### src/rtl/ps2_key_command_scheduler.sv
// PS/2 scan-code parser -> Tetris commands, with held-key tracking, auto-repeat and a command FIFO.
// Command enters the FIFO on the edge that samples the final byte; cmd_valid/cmd_ready pop, full FIFO drops and flags overflow.
module ps2_key_command_scheduler #(
    parameter int DELAY_CYCLES  = 12500000,
    parameter int PERIOD_CYCLES = 2500000,
    parameter int FIFO_DEPTH    = 4
) (
    input  logic       CLOCK_50,
    input  logic       reset,
    input  logic [7:0] received_data,
    input  logic       received_data_en,
    input  logic       cmd_ready,
    output logic       cmd_valid,
    output logic [2:0] cmd_code,
    output logic [4:0] keys_held,
    output logic       overflow
);

    localparam int MAX_CYC = (DELAY_CYCLES > PERIOD_CYCLES) ? DELAY_CYCLES : PERIOD_CYCLES;
    localparam int CW      = $clog2(MAX_CYC + 1);
    localparam int AW      = (FIFO_DEPTH > 1) ? $clog2(FIFO_DEPTH) : 1;
    localparam int NW      = $clog2(FIFO_DEPTH + 1);
    localparam logic [CW-1:0] DELAY_TERM  = CW'(DELAY_CYCLES - 1);
    localparam logic [CW-1:0] PERIOD_TERM = CW'(PERIOD_CYCLES - 1);
    localparam logic [NW-1:0] FULL_COUNT  = NW'(FIFO_DEPTH);

    typedef enum logic [1:0] {S_IDLE, S_EXT, S_BRK, S_EXT_BRK} state_t;

    state_t          state_q, state_d;
    logic [4:0]      keys_q, keys_d;
    logic [CW-1:0]   cnt_q, cnt_d;
    logic            first_q, first_d;
    logic            pend_q, pend_d;
    logic [2:0]      pend_cmd_q, pend_cmd_d;
    logic            ovf_q, ovf_d;
    logic [AW-1:0]   wr_ptr_q, rd_ptr_q;
    logic [NW-1:0]   count_q, count_d;
    logic [2:0]      mem_q [FIFO_DEPTH];

    logic            is_ext, is_brk;
    logic            key_hit;
    logic [2:0]      key_idx;
    logic            dec_push;
    logic [2:0]      dec_cmd;
    logic            rep_vld, rep_req;
    logic [2:0]      rep_cmd;
    logic [CW-1:0]   rep_term;
    logic            push;
    logic [2:0]      push_cmd;
    logic            pop, full, wr_en;

    assign is_ext = (state_q == S_EXT) || (state_q == S_EXT_BRK);
    assign is_brk = (state_q == S_BRK) || (state_q == S_EXT_BRK);

    always_comb begin
        state_d  = state_q;
        keys_d   = keys_q;
        key_hit  = 1'b0;
        key_idx  = 3'd0;
        dec_push = 1'b0;
        dec_cmd  = 3'd0;
        if (received_data_en) begin
            if (received_data == 8'hE0) begin
                state_d = S_EXT;
            end else if (received_data == 8'hF0) begin
                if (state_q == S_IDLE) state_d = S_BRK;
                else if (state_q == S_EXT) state_d = S_EXT_BRK;
            end else begin
                state_d = S_IDLE;
                if (is_ext) begin
                    case (received_data)
                        8'h75:   begin key_hit = 1'b1; key_idx = 3'd0; end
                        8'h6B:   begin key_hit = 1'b1; key_idx = 3'd1; end
                        8'h74:   begin key_hit = 1'b1; key_idx = 3'd2; end
                        8'h72:   begin key_hit = 1'b1; key_idx = 3'd3; end
                        default: key_hit = 1'b0;
                    endcase
                end else if (received_data == 8'h29) begin
                    key_hit = 1'b1;
                    key_idx = 3'd4;
                end
                if (key_hit) begin
                    if (is_brk) begin
                        keys_d[key_idx] = 1'b0;
                    end else if (!keys_q[key_idx]) begin
                        // Typematic repeats of an already-held key are swallowed here.
                        keys_d[key_idx] = 1'b1;
                        dec_push        = 1'b1;
                        dec_cmd         = key_idx + 3'd1;
                    end
                end
            end
        end
    end

    assign rep_vld  = keys_q[1] | keys_q[2] | keys_q[3];
    assign rep_cmd  = keys_q[1] ? 3'd2 : (keys_q[2] ? 3'd3 : 3'd4);
    assign rep_term = first_q ? PERIOD_TERM : DELAY_TERM;
    assign rep_req  = rep_vld && (cnt_q == rep_term);

    always_comb begin
        cnt_d   = cnt_q + CW'(1);
        first_d = first_q;
        if ((keys_d != keys_q) || !rep_vld) begin
            cnt_d   = '0;
            first_d = 1'b0;
        end else if (rep_req) begin
            cnt_d   = '0;
            first_d = 1'b1;
        end
    end

    // Decode wins the single push slot; a colliding repeat waits one cycle in pend.
    always_comb begin
        push       = 1'b0;
        push_cmd   = 3'd0;
        pend_d     = pend_q;
        pend_cmd_d = pend_cmd_q;
        if (dec_push) begin
            push     = 1'b1;
            push_cmd = dec_cmd;
            if (rep_req) begin
                pend_d     = 1'b1;
                pend_cmd_d = rep_cmd;
            end
        end else if (pend_q) begin
            push       = 1'b1;
            push_cmd   = pend_cmd_q;
            pend_d     = rep_req;
            pend_cmd_d = rep_cmd;
        end else if (rep_req) begin
            push     = 1'b1;
            push_cmd = rep_cmd;
        end
    end

    assign pop   = (count_q != '0) && cmd_ready;
    assign full  = (count_q == FULL_COUNT);
    assign wr_en = push && (!full || pop);
    assign ovf_d = ovf_q | (push && full && !pop);

    always_comb begin
        count_d = count_q;
        if (wr_en && !pop) count_d = count_q + NW'(1);
        else if (!wr_en && pop) count_d = count_q - NW'(1);
    end

    always_ff @(posedge CLOCK_50 or posedge reset) begin
        if (reset) begin
            state_q    <= S_IDLE;
            keys_q     <= '0;
            cnt_q      <= '0;
            first_q    <= 1'b0;
            pend_q     <= 1'b0;
            pend_cmd_q <= 3'd0;
            ovf_q      <= 1'b0;
            wr_ptr_q   <= '0;
            rd_ptr_q   <= '0;
            count_q    <= '0;
        end else begin
            state_q    <= state_d;
            keys_q     <= keys_d;
            cnt_q      <= cnt_d;
            first_q    <= first_d;
            pend_q     <= pend_d;
            pend_cmd_q <= pend_cmd_d;
            ovf_q      <= ovf_d;
            count_q    <= count_d;
            if (wr_en) wr_ptr_q <= wr_ptr_q + AW'(1);
            if (pop)   rd_ptr_q <= rd_ptr_q + AW'(1);
        end
    end

    always_ff @(posedge CLOCK_50) begin
        if (wr_en) mem_q[wr_ptr_q] <= push_cmd;
    end

    assign cmd_valid = (count_q != '0);
    assign cmd_code  = cmd_valid ? mem_q[rd_ptr_q] : 3'd0;
    assign keys_held = keys_q;
    assign overflow  = ovf_q;

endmodule

### config.mk
export PLATFORM = asap7
export DESIGN_NAME = ps2_key_command_scheduler
export DESIGN_NICKNAME = d
export VERILOG_FILES = /design/src/rtl/ps2_key_command_scheduler.sv
export SDC_FILE = /design/constraint.sdc
export NUM_CORES = 1
export LEC_CHECK = 0
export BUFFER_PORTS_ARGS = -buffer_cell BUFx4_ASAP7_75t_R
export CAP_MARGIN = 15
export CORE_MARGIN = 1
export CORE_UTILIZATION = 30
export CORNER = WC
export CTS_CLUSTER_SIZE = 16
export DETAILED_ROUTE_END_ITERATION = 6
export REMOVE_ABC_BUFFERS = 1
export SLEW_MARGIN = 30
export SYNTH_ARGS = -nofsm -noshare
export SYNTH_HDL_FRONTEND = slang
export SYNTH_SLANG_ARGS = --single-unit
### constraint.sdc
# times in ps, capacitances in fF
create_clock -name CLOCK_50 -period 810 [get_ports CLOCK_50]
set_input_delay 40.5 -clock CLOCK_50 [delete_from_list [all_inputs] [get_ports CLOCK_50]]
set_output_delay 40.5 -clock CLOCK_50 [all_outputs]
set_load 0.5 [all_outputs]
### asap7_excerpts/config.mk
# From asap7/config.mk (excerpt)
# A value set with ?= is a default, which the design's own settings replace.
export DONT_USE_CELLS          = *x1p*_ASAP7* *xp*_ASAP7*
export DONT_USE_CELLS          += SDF* ICG*
export IO_PLACER_H             ?= M4
export IO_PLACER_V             ?= M5
export PLACE_DENSITY ?= 0.60
export MIN_ROUTING_LAYER       ?= M2
export MIN_CLK_ROUTING_LAYER   ?= M4
export MAX_ROUTING_LAYER       ?= M7
### asap7_excerpts/tech.lef
# From asap7/lef/asap7_tech_1x_201209.lef (excerpt)
LAYER M1
  TYPE ROUTING ;
  DIRECTION VERTICAL ;
  PITCH 0.036 ;
  WIDTH 0.018 ;
END M1
LAYER M2
  TYPE ROUTING ;
  DIRECTION HORIZONTAL ;
  WIDTH 0.018 ;
  PITCH 0.045 0.036 ;
END M2
LAYER M3
  TYPE ROUTING ;
  DIRECTION VERTICAL ;
  PITCH 0.036 ;
  WIDTH 0.018 ;
END M3
LAYER M4
  TYPE ROUTING ;
  DIRECTION HORIZONTAL ;
  PITCH 0.048 ;
  WIDTH 0.024 ;
END M4
LAYER M5
  TYPE ROUTING ;
  DIRECTION VERTICAL ;
  PITCH 0.048 ;
  WIDTH 0.024 ;
END M5
LAYER M6
  TYPE ROUTING ;
  DIRECTION HORIZONTAL ;
  PITCH 0.064 ;
  WIDTH 0.032 ;
END M6
LAYER M7
  TYPE ROUTING ;
  DIRECTION VERTICAL ;
  PITCH 0.064 ;
  WIDTH 0.032 ;
  TYPE ROUTING ;
  DIRECTION VERTICAL ;
END M7
# From asap7/lef/asap7sc7p5t_28_R_1x_220121a.lef (excerpt)
SITE asap7sc7p5t
  CLASS CORE ;
  SIZE 0.054 BY 0.270 ;
END asap7sc7p5t
### asap7_excerpts/setRC.tcl
# From asap7/setRC.tcl (excerpt)
# kohm/um and fF/um, for estimates until the routed wires are extracted.
set_layer_rc -layer M2 -resistance 4.62311E-02 -capacitance 1.84542E-01
set_layer_rc -layer M3 -resistance 3.63251E-02 -capacitance 1.53955E-01
set_layer_rc -layer M4 -resistance 2.03083E-02 -capacitance 1.89434E-01
set_layer_rc -layer M5 -resistance 1.93005E-02 -capacitance 1.71593E-01
set_layer_rc -layer M6 -resistance 1.18619E-02 -capacitance 1.76146E-01
set_layer_rc -layer M7 -resistance 1.25311E-02 -capacitance 1.47030E-01
set_wire_rc -signal -resistance 3.23151E-02 -capacitance 1.73323E-01
set_wire_rc -clock -resistance 5.13971E-02 -capacitance 1.44549E-01
### asap7_excerpts/cells.lib
/* An excerpt, not the whole library; the values are those that the flow read. It holds, for a
   selection of cell families, the type with the most instances after synthesis (run 1). It also
   covers part of the worst setup path after layout (run 1). Some of that path's arcs have their
   delay table, in full. Of an arc's conditions, only those that set its delay on the path are kept.
   All files have the units and conditions of the first. Everything else is left out. */
/* asap7/lib/NLDM/asap7sc7p5t_INVBUF_RVT_SS_nldm_220122.lib.gz */
library (asap7sc7p5t_INVBUF_RVT_SS_nldm_211120) {
  delay_model : table_lookup;
  capacitive_load_unit (1,ff);
  leakage_power_unit : "1pW";
  time_unit : "1ps";
  voltage_unit : "1V";
  nom_temperature : 100;
  nom_voltage : 0.63;
  operating_conditions (PVT_0P63V_100C) {
    process : 1;
    temperature : 100;
    voltage : 0.63;
  }
  cell (INVx1_ASAP7_75t_R) {
    area : 0.04374;
    leakage_power () {
      value : 707.158;
    }
    pin (Y) {
      direction : output;
      function : "!A";
    }
    pin (A) {
      direction : input;
      capacitance : 0.578766;
    }
  }
}
/* asap7/lib/NLDM/asap7sc7p5t_SEQ_RVT_SS_nldm_220123.lib */
library (asap7sc7p5t_SEQ_RVT_SS_nldm_220123) {
  lu_table_template (delay_template_7x7) {
    variable_1 : input_net_transition;
    variable_2 : total_output_net_capacitance;
  }
  cell (DFFASRHQNx1_ASAP7_75t_R) {
    area : 0.37908;
    leakage_power () {
      value : 4004.39;
    }
    pin (QN) {
      direction : output;
      function : "IQN";
      timing () {
        related_pin : "CLK";
        timing_sense : non_unate;
        timing_type : rising_edge;
        cell_fall (delay_template_7x7) {
          index_1 ("5, 10, 20, 40, 80, 160, 320");
          index_2 ("0.72, 1.44, 2.88, 5.76, 11.52, 23.04, 46.08");
          values ( \
            "80.3453, 89.6984, 103.894, 124.444, 157.11, 215.258, 327.35", \
            "82.1774, 91.5516, 105.75, 126.286, 158.988, 217.08, 329.112", \
            "85.879, 95.2297, 109.433, 129.978, 162.66, 220.817, 332.963", \
            "92.7843, 102.134, 116.347, 136.878, 169.595, 227.733, 339.94", \
            "103.8, 113.186, 127.4, 147.952, 180.674, 238.76, 350.848", \
            "119.48, 128.851, 143.06, 163.615, 196.357, 254.443, 366.515", \
            "141.763, 151.05, 165.217, 185.76, 218.484, 276.574, 388.898" \
          );
        }
      }
    }
    pin (CLK) {
      direction : input;
      capacitance : 0.433982;
    }
    pin (D) {
      direction : input;
      capacitance : 0.527811;
    }
    pin (RESETN) {
      direction : input;
      capacitance : 0.704025;
    }
    pin (SETN) {
      direction : input;
      capacitance : 1.02641;
    }
    ff (IQN,IQNN) {
      clear : "!SETN";
      clocked_on : "CLK";
      next_state : "!D";
      preset : "!RESETN";
    }
  }
}
/* asap7/lib/NLDM/asap7sc7p5t_SIMPLE_RVT_SS_nldm_211120.lib.gz */
library (asap7sc7p5t_SIMPLE_RVT_SS_nldm_211120) {
  lu_table_template (delay_template_7x7_x1) {
    variable_1 : input_net_transition;
    variable_2 : total_output_net_capacitance;
  }
  cell (NAND2x1_ASAP7_75t_R) {
    area : 0.08748;
    leakage_power () {
      value : 1019.9;
    }
    pin (Y) {
      direction : output;
      function : "(!A) + (!B)";
    }
    pin (A) {
      direction : input;
      capacitance : 0.924899;
    }
    pin (B) {
      direction : input;
      capacitance : 0.924444;
    }
  }
  cell (XOR2x2_ASAP7_75t_R) {
    area : 0.16038;
    pin (Y) {
      direction : output;
      function : "(A * !B) + (!A * B)";
      timing () {
        related_pin : "B";
        timing_sense : negative_unate;
        timing_type : combinational;
        when : "A";
        cell_rise (delay_template_7x7_x1) {
          index_1 ("5, 10, 20, 40, 80, 160, 320");
          index_2 ("1.44, 2.88, 5.76, 11.52, 23.04, 46.08, 92.16");
          values ( \
            "48.0497, 54.0224, 64.3337, 83.3886, 120.534, 194.388, 341.919", \
            "49.7618, 55.7399, 66.0487, 85.1053, 122.241, 196.098, 343.629", \
            "53.2917, 59.2748, 69.5745, 88.6406, 125.774, 199.636, 347.158", \
            "59.9333, 65.8999, 76.2168, 95.2754, 132.416, 206.286, 353.81", \
            "69.838, 75.7896, 86.1243, 105.15, 142.285, 216.159, 363.678", \
            "83.8464, 89.8655, 100.182, 119.226, 156.364, 230.307, 377.755", \
            "102.934, 108.948, 119.326, 138.453, 175.631, 249.431, 397.015" \
          );
        }
      }
    }
    pin (A) {
      direction : input;
      capacitance : 0.847255;
    }
    pin (B) {
      direction : input;
      capacitance : 0.901156;
    }
  }
}
# ---- Use of the excerpt's cells after synthesis (run 1)
# lib_cell n area_um2
set synth_cell_usage {}
lappend synth_cell_usage {DFFASRHQNx1 44 16.680}
lappend synth_cell_usage {NAND2x1 41 3.587}
lappend synth_cell_usage {INVx1 38 1.662}
lappend synth_cell_usage {XOR2x2 9 1.443}
lappend synth_cell_usage {{other types (33)} 245 27.512}
lappend synth_cell_usage {{all cells} 377 50.884}

# ---- Cell delays on the worst setup path of the routed design (run 1)
# Extracted parasitics: loads include the wires, and delays are computed at the effective capacitance, not at the whole load.
dict set report layout_launch {
  kind {register to register}
  launch_clk_at_ps 87.2
}
# lib_cell pins edges input_wire_delay_ps input_slew_ps fanout load_fF arc_delay_ps
set layout_arcs {}
lappend layout_arcs {DFFASRHQNx1 CLK->QN rise->fall 0.0 46.0 5 3.94 125.5}
lappend layout_arcs {OR5x2 A->Y fall->fall 0.2 72.2 5 4.17 102.2}
lappend layout_arcs {OR4x2 D->Y fall->fall 0.7 49.6 5 3.64 88.2}
lappend layout_arcs {OR4x2 D->Y fall->fall 0.3 41.0 5 3.35 85.8}
lappend layout_arcs {OR4x2 C->Y fall->fall 0.3 38.9 6 4.93 90.9}
lappend layout_arcs {OR3x1 B->Y fall->fall 0.6 48.6 4 3.10 67.3}
lappend layout_arcs {OR3x1 C->Y fall->fall 0.2 44.0 2 1.52 56.6}
lappend layout_arcs {XOR2x2 B->Y fall->rise 0.1 28.4 1 0.99 54.2}
lappend layout_arcs {AND2x4 B->Y rise->rise 0.1 17.2 1 0.67 26.5}
dict set report layout_capture {
  arrival_time_ps 787.1
  required_time_ps 872.2
  path_slack_ps 85.1
}

==> results of run 1 <==
==> tightest hold or removal path: stages <==
cell and delay, ps:
BUFx2 23, BUFx4 38, INVx2 57
==> cell type report <==
cell class                 count  area (sq um)  area share
timing repair buffer          26          2.51      0.0433
clock buffer                   6         0.583      0.0101
inverter                      38          1.68      0.0289
sequential                    56          20.2       0.348
tie                           44          1.92      0.0332
clock inverter                 2         0.146     0.00252
tap                           94          2.74      0.0473
multi-input combinational    271          28.2       0.487
==> metal layers <==
| layer | up-vias | GRT usage |
|---|---|---|
| M1 | 1413 | - |
| M2 | 2043 | 0.126 |
| M3 | 142 | 0.0976 |
| M4 | 10 | 0.0170 |
| M5 | 0 | 0.0105 |
| M6 | 0 | 0 |
| M7 | - | 0 |
==> placed cells by master (no fill, tap or decap), types with 18 or more instances in the layout <==
master,count
NOR2x1,20
OA21x2,24
DFFASRHQNx1,44
TIEHIx1,44
INVx1,37
AND2x2,18
NAND2x1,41
BUFx4,26
AND3x1,30
OR3x1,23
==> cell usage after synthesis (all sizes together) (2+ instances only) <==
cell	number	share of area
DFFASRHQN	44	0.33
NAND2	41	0.070
INV	38	0.033
AND3	30	0.052
OA21	24	0.048
OR3	23	0.040
NOR2	20	0.034
AND2	19	0.034
AO21	17	0.029
DFFHQN	12	0.069
AND4	11	0.022
BUF	11	0.016
OA211	11	0.025
OR4	11	0.023
AND5	10	0.023
OAI21	10	0.023
XOR2	9	0.028
XNOR2	6	0.019
OR2	5	0.0092
AOI21	4	0.0092
AOI211	3	0.010
NAND3	3	0.0095
OR5	3	0.0072
AO211	2	0.0092
AO32	2	0.0046
==> repair_timing <==
action	4_1_cts	5_1_grt
resized for setup	0	0
hold endpoints to repair	21	0
hold buffers	4	0
==> power by group through the flow <==
stage,sequential [mW],combinational [mW],clock [mW]
finish,0.0777,0.0554,0.0311
global route,0.0786,0.0587,0.0337
CTS,0.0776,0.0557,0.0319
detailed placement,0.0795,0.0553,0
global placement,0.0791,0.0548,0
floorplan,0.0775,0.0435,0
==> per-stage QoR <==
step / instance area (sq um) / hold WS, ps / setup WS (ps) / power [mW] / std cells
floorplan: 52.0 / 32.6 / 118 / 0.121 / 409
global placement: 56.9 / 75.3 / 102 / 0.134 / 525
detailed placement: 56.9 / 75.2 / 95.9 / 0.135 / 525
CTS: 58.0 / 15.4 / 87.7 / 0.165 / 537
global route: 58.0 / 14.1 / 68.2 / 0.171 / 537
finish: 58.0 / 14.6 / 85.1 / 0.164 / 537
==> registers in the layout, indices dropped and copies added, names as in the netlist <==
name and cells:
state_q 2, pend_q 1, cnt_q 24, rd_ptr_q 2, overflow 1, count_q 3, first_q 1, wr_ptr_q 2
keys_held 5, pend_cmd_q 3, mem_q 12
==> final timing paths <==
check                                     startpoint                        end  slack, ps  cells after the start
max in group asynchronous                      reset         cnt_q[1]$_DFF_PP0_        622                      4
hold reg to reg            pend_cmd_q[0]$_DFFE_PP0P_  pend_cmd_q[0]$_DFFE_PP0P_         82                      1
setup / recovery                  cnt_q[0]$_DFF_PP0_        cnt_q[23]$_DFF_PP0_         85                      8
setup reg to reg                  cnt_q[0]$_DFF_PP0_        cnt_q[23]$_DFF_PP0_         85                      8
hold / removal                                 reset         overflow$_DFF_PP0_         15                      3
min in group CLOCK_50               received_data_en     state_q[1]$_DFFE_PP0P_         21                      4
==> cells by family (layout without fill, tap and decap cells) <==
family,Yosys count,in the layout,synth area share
other cells,1,44,0.000860
compound gates,78,78,0.177
fa+ha+maj,1,1,0.00258
buf+inv,49,72,0.0484
simple gates,177,177,0.327
flops,56,56,0.397
xor+xnor,15,15,0.0473
==> qor.yml, run 1 <==
relSlewSlack: 0.432
rows: 47
crit_family: "simple AND/OR/NAND/NOR gates"
clk_path_buf_depth: 2
p_clk_frac: 0.189
final_nets: 454
vias: 3608
p_per_area_nw_per_um2: 2830
grt_pass1_wl_um: 1550
grt_max_degree: 26
slowest_stage: "DFFASRHQNx1"
ys_ff_latch: 56
power.switching_uw: 55.3
maxCapViolations: 0
grt_pass1_vias: 3308
die_h_um: 15.0
die_area_sq_um: 226
internal-power_uw: 108
ir_worst_vdd_mv: 0.834
routed_wl_um: 931
fin_crit_ps: 725
num-fill-cells: 806
initial_core_util: 0.309
wl_m2_um: 404
swShare: 0.337
ys.flop_type: "DFFASRHQNx1"
fin_crit_sh: 0.895
drv_slew: 0
core_sq_um: 164
finalClockSkew_ps: 7.02
yosys_warnings: 1
post_drt_wl_per_cell_um: 1.73
ctsHtreeMaxLevel: 2
p_leak_nw: 621
synth_area_per_cell_sq_um: 0.135
clk_pin_slew_ps: 46
start_kind: "flip-flop"
io_pins: 22
tightest_slew_ps: 182
hpwl_um: 699
seqPwrFrac: 0.473
outcome: "finished, final reports clean"
cpPeakStageDelay_ps: 125
synth_cell_type_count: 37
criticalPathCategory: "reg2reg"
antenna_cells: 0
synth_seq_area_share: 0.397
wl_m3_um: 442
rsz0062_at_grt: "false"
path_buf_inv: 0
tritoncts: "done"
max_freq_ghz: 1.38
finalSetupTns_ps: 0
worstPathArrival_ps: 787
drt_iter0_drc: 123
end_kind: "flip-flop"
cts_setup_buffers: 0
power_frac_comb: 0.337
port-buffer-count: 21
root_buffer: "BUFx4"
die_width_um: 15.0
netlist_instances: 377
gp_congestion: 0.540
syn_area_sq_um: 50.9
hold_violations: 0
crit_chain: "OR5x2 > OR4x2 > OR4x2 > OR4x2 > OR3x1 > OR3x1 > XOR2x2 > AND2x4"
avgViaCountPerCell: 6.72
hp-class: "in2async"
grt_overflow: 0
async_flop_share: 0.786
setup_viol: 0
first_pass_iters: 3
cp.required_ps: 872
syn2layout_area_growth_pct: 13.9
cts_buffers: 5
routed.top_layer: "M5"
cts_sinks: 56
final_util: 0.352
clk_latency_ps: 88
cp_common_cell: "OR4x2"
grt_usage: 0.0515
routed-wl-m4_um: 72
critPathMaxFanout: 6
drc: 0
drive_above_1_share: 0.271
antenna_left: 0
Note: power is estimated with default switching activity, not from simulation.
==> run 2: changes to the inputs <==
--- a/config.mk
+++ b/config.mk
@@ -5,6 +5,7 @@
 export SDC_FILE = /design/constraint.sdc
 export NUM_CORES = 1
 export LEC_CHECK = 0
+export ABC_AREA = 1
 export BUFFER_PORTS_ARGS = -buffer_cell BUFx4_ASAP7_75t_R
 export CAP_MARGIN = 15
 export CORE_MARGIN = 1
@@ -12,6 +13,7 @@
 export CORNER = WC
 export CTS_CLUSTER_SIZE = 16
 export DETAILED_ROUTE_END_ITERATION = 6
+export RECOVER_POWER = 25
 export REMOVE_ABC_BUFFERS = 1
 export SLEW_MARGIN = 30
 export SYNTH_ARGS = -nofsm -noshare
==> qor.yml, run 2 <==
outcome: "finished, final reports clean"
setup_viol: 0  # unchanged
grt_pass1_wl_um: 1690  # +9.1%
final_cell_mix: "55 x INVx1, 45 x NAND2x1, 44 x DFFASRHQNx1, 44 x TIEHIx1, 43 x NOR2x1"
criticalPathCategory: "reg2reg"
ys.flop_type: "DFFASRHQNx1"
synth_top_area_share: 0.279  # -0.0491
post_drt_wl_per_cell_um: 1.58  # -9.1%
relSlewSlack: 0.384  # -0.0478
holdBufCountCts: 3  # -1
finalClockSkew_ps: 7.63  # +0.609 ps
routed.top_layer: "M5"
ir_worst_vdd_mv: 0.756  # -9.4%
synth_area_per_cell_sq_um: 0.134  # -0.80%
cts_resized: 0  # unchanged
async_flop_share: 0.786  # unchanged
first_pass_iters: 2  # -1
power_frac_comb: 0.319  # -0.018
die_width_um: 16.1  # +7.3%
synth_cell_type_count: 37  # unchanged
final_util: 0.344  # -0.00838
wl_m2_um: 407  # +0.74%
core_sq_um: 198  # +20%
cp.required_ps: 872  # about the same
rsz0062_at_grt: "false"
wl_m3_um: 500  # +13%
drive_above_1_share: 0.301  # +0.0303
grt_usage: 0.0485  # -0.00301
internal-power_uw: 92.9  # -14%
final_nets: 529  # +17%
grt_overflow: 0  # unchanged
largest_register: "cnt_q"
cts_sinks: 56  # unchanged
drv_slew: 0  # unchanged
drc: 0  # unchanged
p_clk_frac: 0.302  # +0.113
antenna_left: 0  # unchanged
clk_latency_ps: 91  # +3 ps
grt_max_degree: 31  # +19%
largest_reg_flops: 24  # unchanged
syn2layout_area_growth_pct: 13.7
fin_crit_sh: 0.790  # -0.105
hpwl_um: 784  # +12%
synth_seq_area_share: 0.337  # -0.0594
root_buffer: "BUFx4"
fin_crit_ps: 640  # -85.3 ps
die_area_sq_um: 260  # +15%
clk_path_buf_depth: 2  # unchanged
tritoncts: "done"
synth.most_common_cell: "INVx1"
worstPathArrival_ps: 702  # -85 ps
syn_area_sq_um: 59.9  # +18%
maxCapViolations: 0  # unchanged
cts_buffers: 5  # unchanged
swShare: 0.350  # +0.0132
drt_iter0_drc: 40  # -67%
end_kind: "flip-flop"
grt_pass1_vias: 3649  # +10%
critPathMaxFanout: 21  # +15
routed-wl-m4_um: 47  # -35%
hp-class: "in2reg"
ctsHtreeMaxLevel: 2  # unchanged
seqPwrFrac: 0.379  # -0.094
synth_common_cells: "55 x INVx1, 45 x NAND2x1, 44 x DFFASRHQNx1"
synth_largest_area_cell: "DFFASRHQNx1"
netlist_instances: 447  # +19%
rows: 52  # +11%
tightest_slew_ps: 197  # +15.3 ps
port-buffer-count: 21  # unchanged
ys_ff_latch: 56  # unchanged
routed_wl_um: 980  # +5.3%
vias: 3751  # +4.0%
cts_setup_buffers: 0  # unchanged
p_per_area_nw_per_um2: 2120  # -25%
start_kind: "flip-flop"
avgViaCountPerCell: 6.03  # -10%
place_area_sq_um: 66.3  # +16%
finalSetupTns_ps: 0  # unchanged
clk_pin_slew_ps: 51  # +5 ps
total_power_uw: 144  # -12%
p_leak_nw: 798  # +29%
yosys_warnings: 1  # unchanged
initial_core_util: 0.302  # -0.00694
die_h_um: 16.1  # +7.3%
final_area_sq_um: 68.1  # +17%
hold_violations: 0  # unchanged
antenna_cells: 0  # unchanged
gp_congestion: 0.539  # -0.31%
max_freq_ghz: 1.56  # +13%
synthTopCellsByArea: "DFFASRHQNx1 28%, NAND2x1 6.6%, NOR2x1 6.3%, AND2x4 6.1%, DFFHQNx1 5.8%"
io_pins: 22  # unchanged
power.switching_uw: 50.5  # -8.8%
final_common_cell: "INVx1"
## run 2: changes by cell type after synthesis, sizes merged, moves of 7 or more
| cell | previous run | this run |
|---|---|---|
| NOR2 | 20 | 56 |
| INV | 38 | 65 |
| AND2 | 19 | 41 |
| OAI21 | 10 | 29 |
| NAND2 | 41 | 58 |
| OR3 | 23 | 8 |
| OA21 | 24 | 11 |
| AND3 | 30 | 18 |
| OR4 | 11 | 0 |
| AO21 | 17 | 26 |
| XOR2 | 9 | 17 |
| OA211 | 11 | 4 |
## run 2: critical path: stages, from the launching register on
cell	delay, ps
DFFASRHQNx1	124
INVx1	55
NAND2x2	31
NOR2x2	37
NAND3x1	22
NAND2x1	37
NOR2x2	34
NAND2x2	25
OAI21x1	17
OA21x2	33
AND2x4	32
NOR2x2	83
INVx2	50
NOR2x1	24
## run 2: area by class of cell
class	count	area, sq um
clock buffer	6	0.948
sequential	56	20.2
clock inverter	2	0.452
tie	44	1.92
multi-input combinational	318	36.0
fill	926	130
timing repair buffer	27	2.58
tap	104	3.03
inverter	65	3.00
## run 2: through the flow
| stage | cells | hold WS, ps | worst slack (ps) |
|---|---|---|---|
| finish | 622 | 18.2 | 170 |
| global route | 622 | 12.6 | 140 |
| CTS | 620 | 13.2 | 169 |
| detailed placement | 609 | 76.1 | 177 |
| global placement | 609 | 75.5 | 185 |
| floorplan | 483 | 49.9 | 217 |
## run 2: path summary, 6_finish.rpt
kind / endpoint / startpoint / depth (start not counted) / slack (ps)
max: cnt_q[18]$_DFF_PP0_ / state_q[0]$_DFFE_PP0P_ / 13 / 170
min: overflow$_DFF_PP0_ / cmd_ready / 4 / 18
max reg2reg: cnt_q[18]$_DFF_PP0_ / state_q[0]$_DFFE_PP0P_ / 13 / 170
min reg2reg: mem_q[2][2]$_DFFE_PP_ / mem_q[2][2]$_DFFE_PP_ / 1 / 75
max in group asynchronous: keys_held[2]$_DFF_PP0_ / reset / 6 / 540
min in group asynchronous: cnt_q[19]$_DFF_PP0_ / reset / 4 / 56
## run 2: per-layer routing
layer  global-route usage  vias up
M4                 0.0137       20
M3                  0.100      103
M7                      0        -
M2                  0.107     2093
M6                      0        0
M5                 0.0139        0
M1                      -     1535
## run 2: power by group through the flow
stage,registers (mW),clock network (mW),logic [mW]
after global routing,0.0551,0.0463,0.0489
final,0.0546,0.0435,0.0461
after global placement,0.0564,0,0.0456
after detailed placement,0.0565,0,0.0461
after floorplan,0.0555,0,0.0352
after CTS,0.0547,0.0448,0.0463
## run 2: cell families after synthesis
kind of cell / synth area share
AOI/OAI and AO/OA: 0.162
xor gates and xnor gates: 0.0563
buffers and inverters: 0.0614
DFF: 0.337
other: 0.000731
and+or+nand+nor: 0.383
==> run 3: changes to the inputs <==
==> constraint.sdc (replaced) <==
# times in ps, capacitances in fF
create_clock -name CLOCK_50 -period 510 [get_ports CLOCK_50]
set_input_delay 25.5 -clock CLOCK_50 [delete_from_list [all_inputs] [get_ports CLOCK_50]]
set_output_delay 25.5 -clock CLOCK_50 [all_outputs]
set_load 0.5 [all_outputs]
==> qor.yml, run 3 (synthesized netlist as in run 2, its figures left out) <==
rsz0062_at_grt: "true"
crit_family: "simple AND/OR/NAND/NOR gates"
routed-wl-m4_um: 46  # -2.1%
root_buffer: "BUFx4"
p_per_area_nw_per_um2: 2990  # +41%
grt_pass1_vias: 4114  # +13%
crit_chain: "NOR2x1 > NAND2x1 > NOR2x2 > NAND2x2 > OR3x1 > NOR2x1 > AND3x2 > NAND2x2 > BUFx6f > OR3x1 > XOR2x2 > AND2x4"
wl_m2_um: 435  # +6.9%
routed_wl_um: 1090  # +12%
worstPathArrival_ps: 613  # -89 ps
cp.required_ps: 574  # -299 ps
clk_latency_ps: 92  # about the same
finalClockSkew_ps: 8.43  # +0.794 ps
cts_sinks: 56  # unchanged
largest_reg_flops: 24  # unchanged
cts_buffers: 5  # unchanged
core_sq_um: 198  # unchanged
maxCapViolations: 0  # unchanged
setup_viol: 43  # +43
post_drt_wl_per_cell_um: 1.52  # -3.4%
cpPeakStageDelay_ps: 107  # -16 ps
final_nets: 626  # +18%
tritoncts: "done"
layout_setup_ws_ps: -39.0  # -209 ps
final_cell_mix: "82 x BUFx2, 52 x INVx1, 44 x DFFASRHQNx1, 44 x TIEHIx1, 42 x NOR2x1"
ctsHtreeMaxLevel: 2  # unchanged
antenna_cells: 0  # unchanged
ir_worst_vdd_mv: 1.32  # +74%
holdWs_ps: 6.92  # -11.2 ps
start_kind: "flip-flop"
outcome: "finished, violations left"
port-buffer-count: 21  # unchanged
grt_max_degree: 29  # -6.5%
syn2layout_area_growth_pct: 28.5
vias: 4147  # +11%
first_pass_iters: 4  # +2
end_kind: "flip-flop"
fin_crit_ps: 549  # -90.6 ps
final_common_cell: "BUFx2"
hp-class: "in2reg"
hold_violations: 0  # unchanged
fin_crit_sh: 1.08  # +0.287
wl_m3_um: 588  # +18%
path_buf_inv: 1  # -1
antenna_left: 0  # unchanged
violations: "slew limit, setup timing"
rows: 52  # unchanged
place_ws_ps: -44.5  # -221 ps
grt_pass1_wl_um: 1860  # +10%
slowest_stage: "DFFASRHQNx1"
grt_usage: 0.0540  # +0.00556
total_power_uw: 230  # +60%
grt_overflow: 0  # unchanged
criticalPathCategory: "reg2reg"
relSlewSlack: -0.216  # -0.600
critPathMaxFanout: 5  # -76%
die_width_um: 16.1  # unchanged
place_area_sq_um: 72.7  # +9.6%
die_h_um: 16.1  # unchanged
drt_iter0_drc: 50  # +25%
gp_congestion: 0.553  # +2.7%
hpwl_um: 879  # +12%
clk_path_buf_depth: 2  # unchanged
tightest_slew_ps: 389  # +192 ps
drv_slew: 29  # +29
clk_pin_slew_ps: 50  # -2 ps
drc: 0  # unchanged
initial_core_util: 0.302  # unchanged
die_area_sq_um: 260  # unchanged
p_leak_nw: 1030  # +29%
largest_register: "cnt_q"
drive_above_1_share: 0.441  # +0.139
max_freq_ghz: 1.82  # +17%
avgViaCountPerCell: 5.77  # -4.4%
final_area_sq_um: 76.9  # +13%
io_pins: 22  # unchanged
==> run 3: path summary, 6_finish.rpt <==
kind	slack, ps	start	cells after the start	to
min in group asynchronous	71	reset	3	overflow$_DFF_PP0_
setup reg to reg	-39	cnt_q[0]$_DFF_PP0_	12	cnt_q[14]$_DFF_PP0_
setup / recovery	-39	cnt_q[0]$_DFF_PP0_	12	cnt_q[14]$_DFF_PP0_
hold reg to reg	76	mem_q[0][0]$_DFFE_PP_	1	mem_q[0][0]$_DFFE_PP_
max in group asynchronous	253	reset	4	state_q[0]$_DFFE_PP0P_
hold / removal	7	received_data_en	3	state_q[0]$_DFFE_PP0P_
==> run 3: area by class of cell <==
class / instances / area, sq um
Tie cell: 44 / 1.92
Fill cell: 988 / 121
Sequential cell: 56 / 20.2
Tap cell: 104 / 3.03
Clock buffer: 6 / 0.948
Inverter: 65 / 3.15
Clock inverter: 2 / 0.437
Timing Repair Buffer: 123 / 10.3
Multi-Input combinational cell: 319 / 36.9
==> run 3: worst min-delay path: cells and delay by family <==
kind                   cells  cell delay [ps]
AOI/OAI and AO/OA          1               34
buffers and inverters      2               67
==> run 3: power by group <==
part	internal (mW)	leakage, nW	switching, mW
Sequential	0.0792	128	0.00746
Combinational	0.0372	880	0.0367
Clock	0.0319	22.2	0.0367
Total	0.148	1030	0.0809
==> run 3: timing repair <==
action                     4_1_cts  5_1_grt
setup buffers                   12        3
hold endpoints to repair        30        0
resized for setup               23       12
cloned                           1        1
setup endpoints to repair       43       46
pin swaps                       31       27
hold buffers                     3        0
==> run 3: routing by layer <==
metal / vias up / share of wire / track usage
M4: 18 / 0.042 / 0.0131
M7: - / 0 / 0
M1: 1729 / - / -
M2: 2304 / 0.40 / 0.115
M5: 0 / 0.022 / 0.0132
M6: 0 / 0 / 0
M3: 96 / 0.54 / 0.119
==> run 3: metrics by stage <==
step / instances / util / TNS [ps]
final: 719 / 0.389 / -1080
after global routing: 719 / 0.389 / -1880
after floorplan: 483 / - / -2208
after CTS: 715 / 0.385 / -1147
after global placement: 691 / 0.367 / -1099
after detailed placement: 691 / 0.367 / -1373
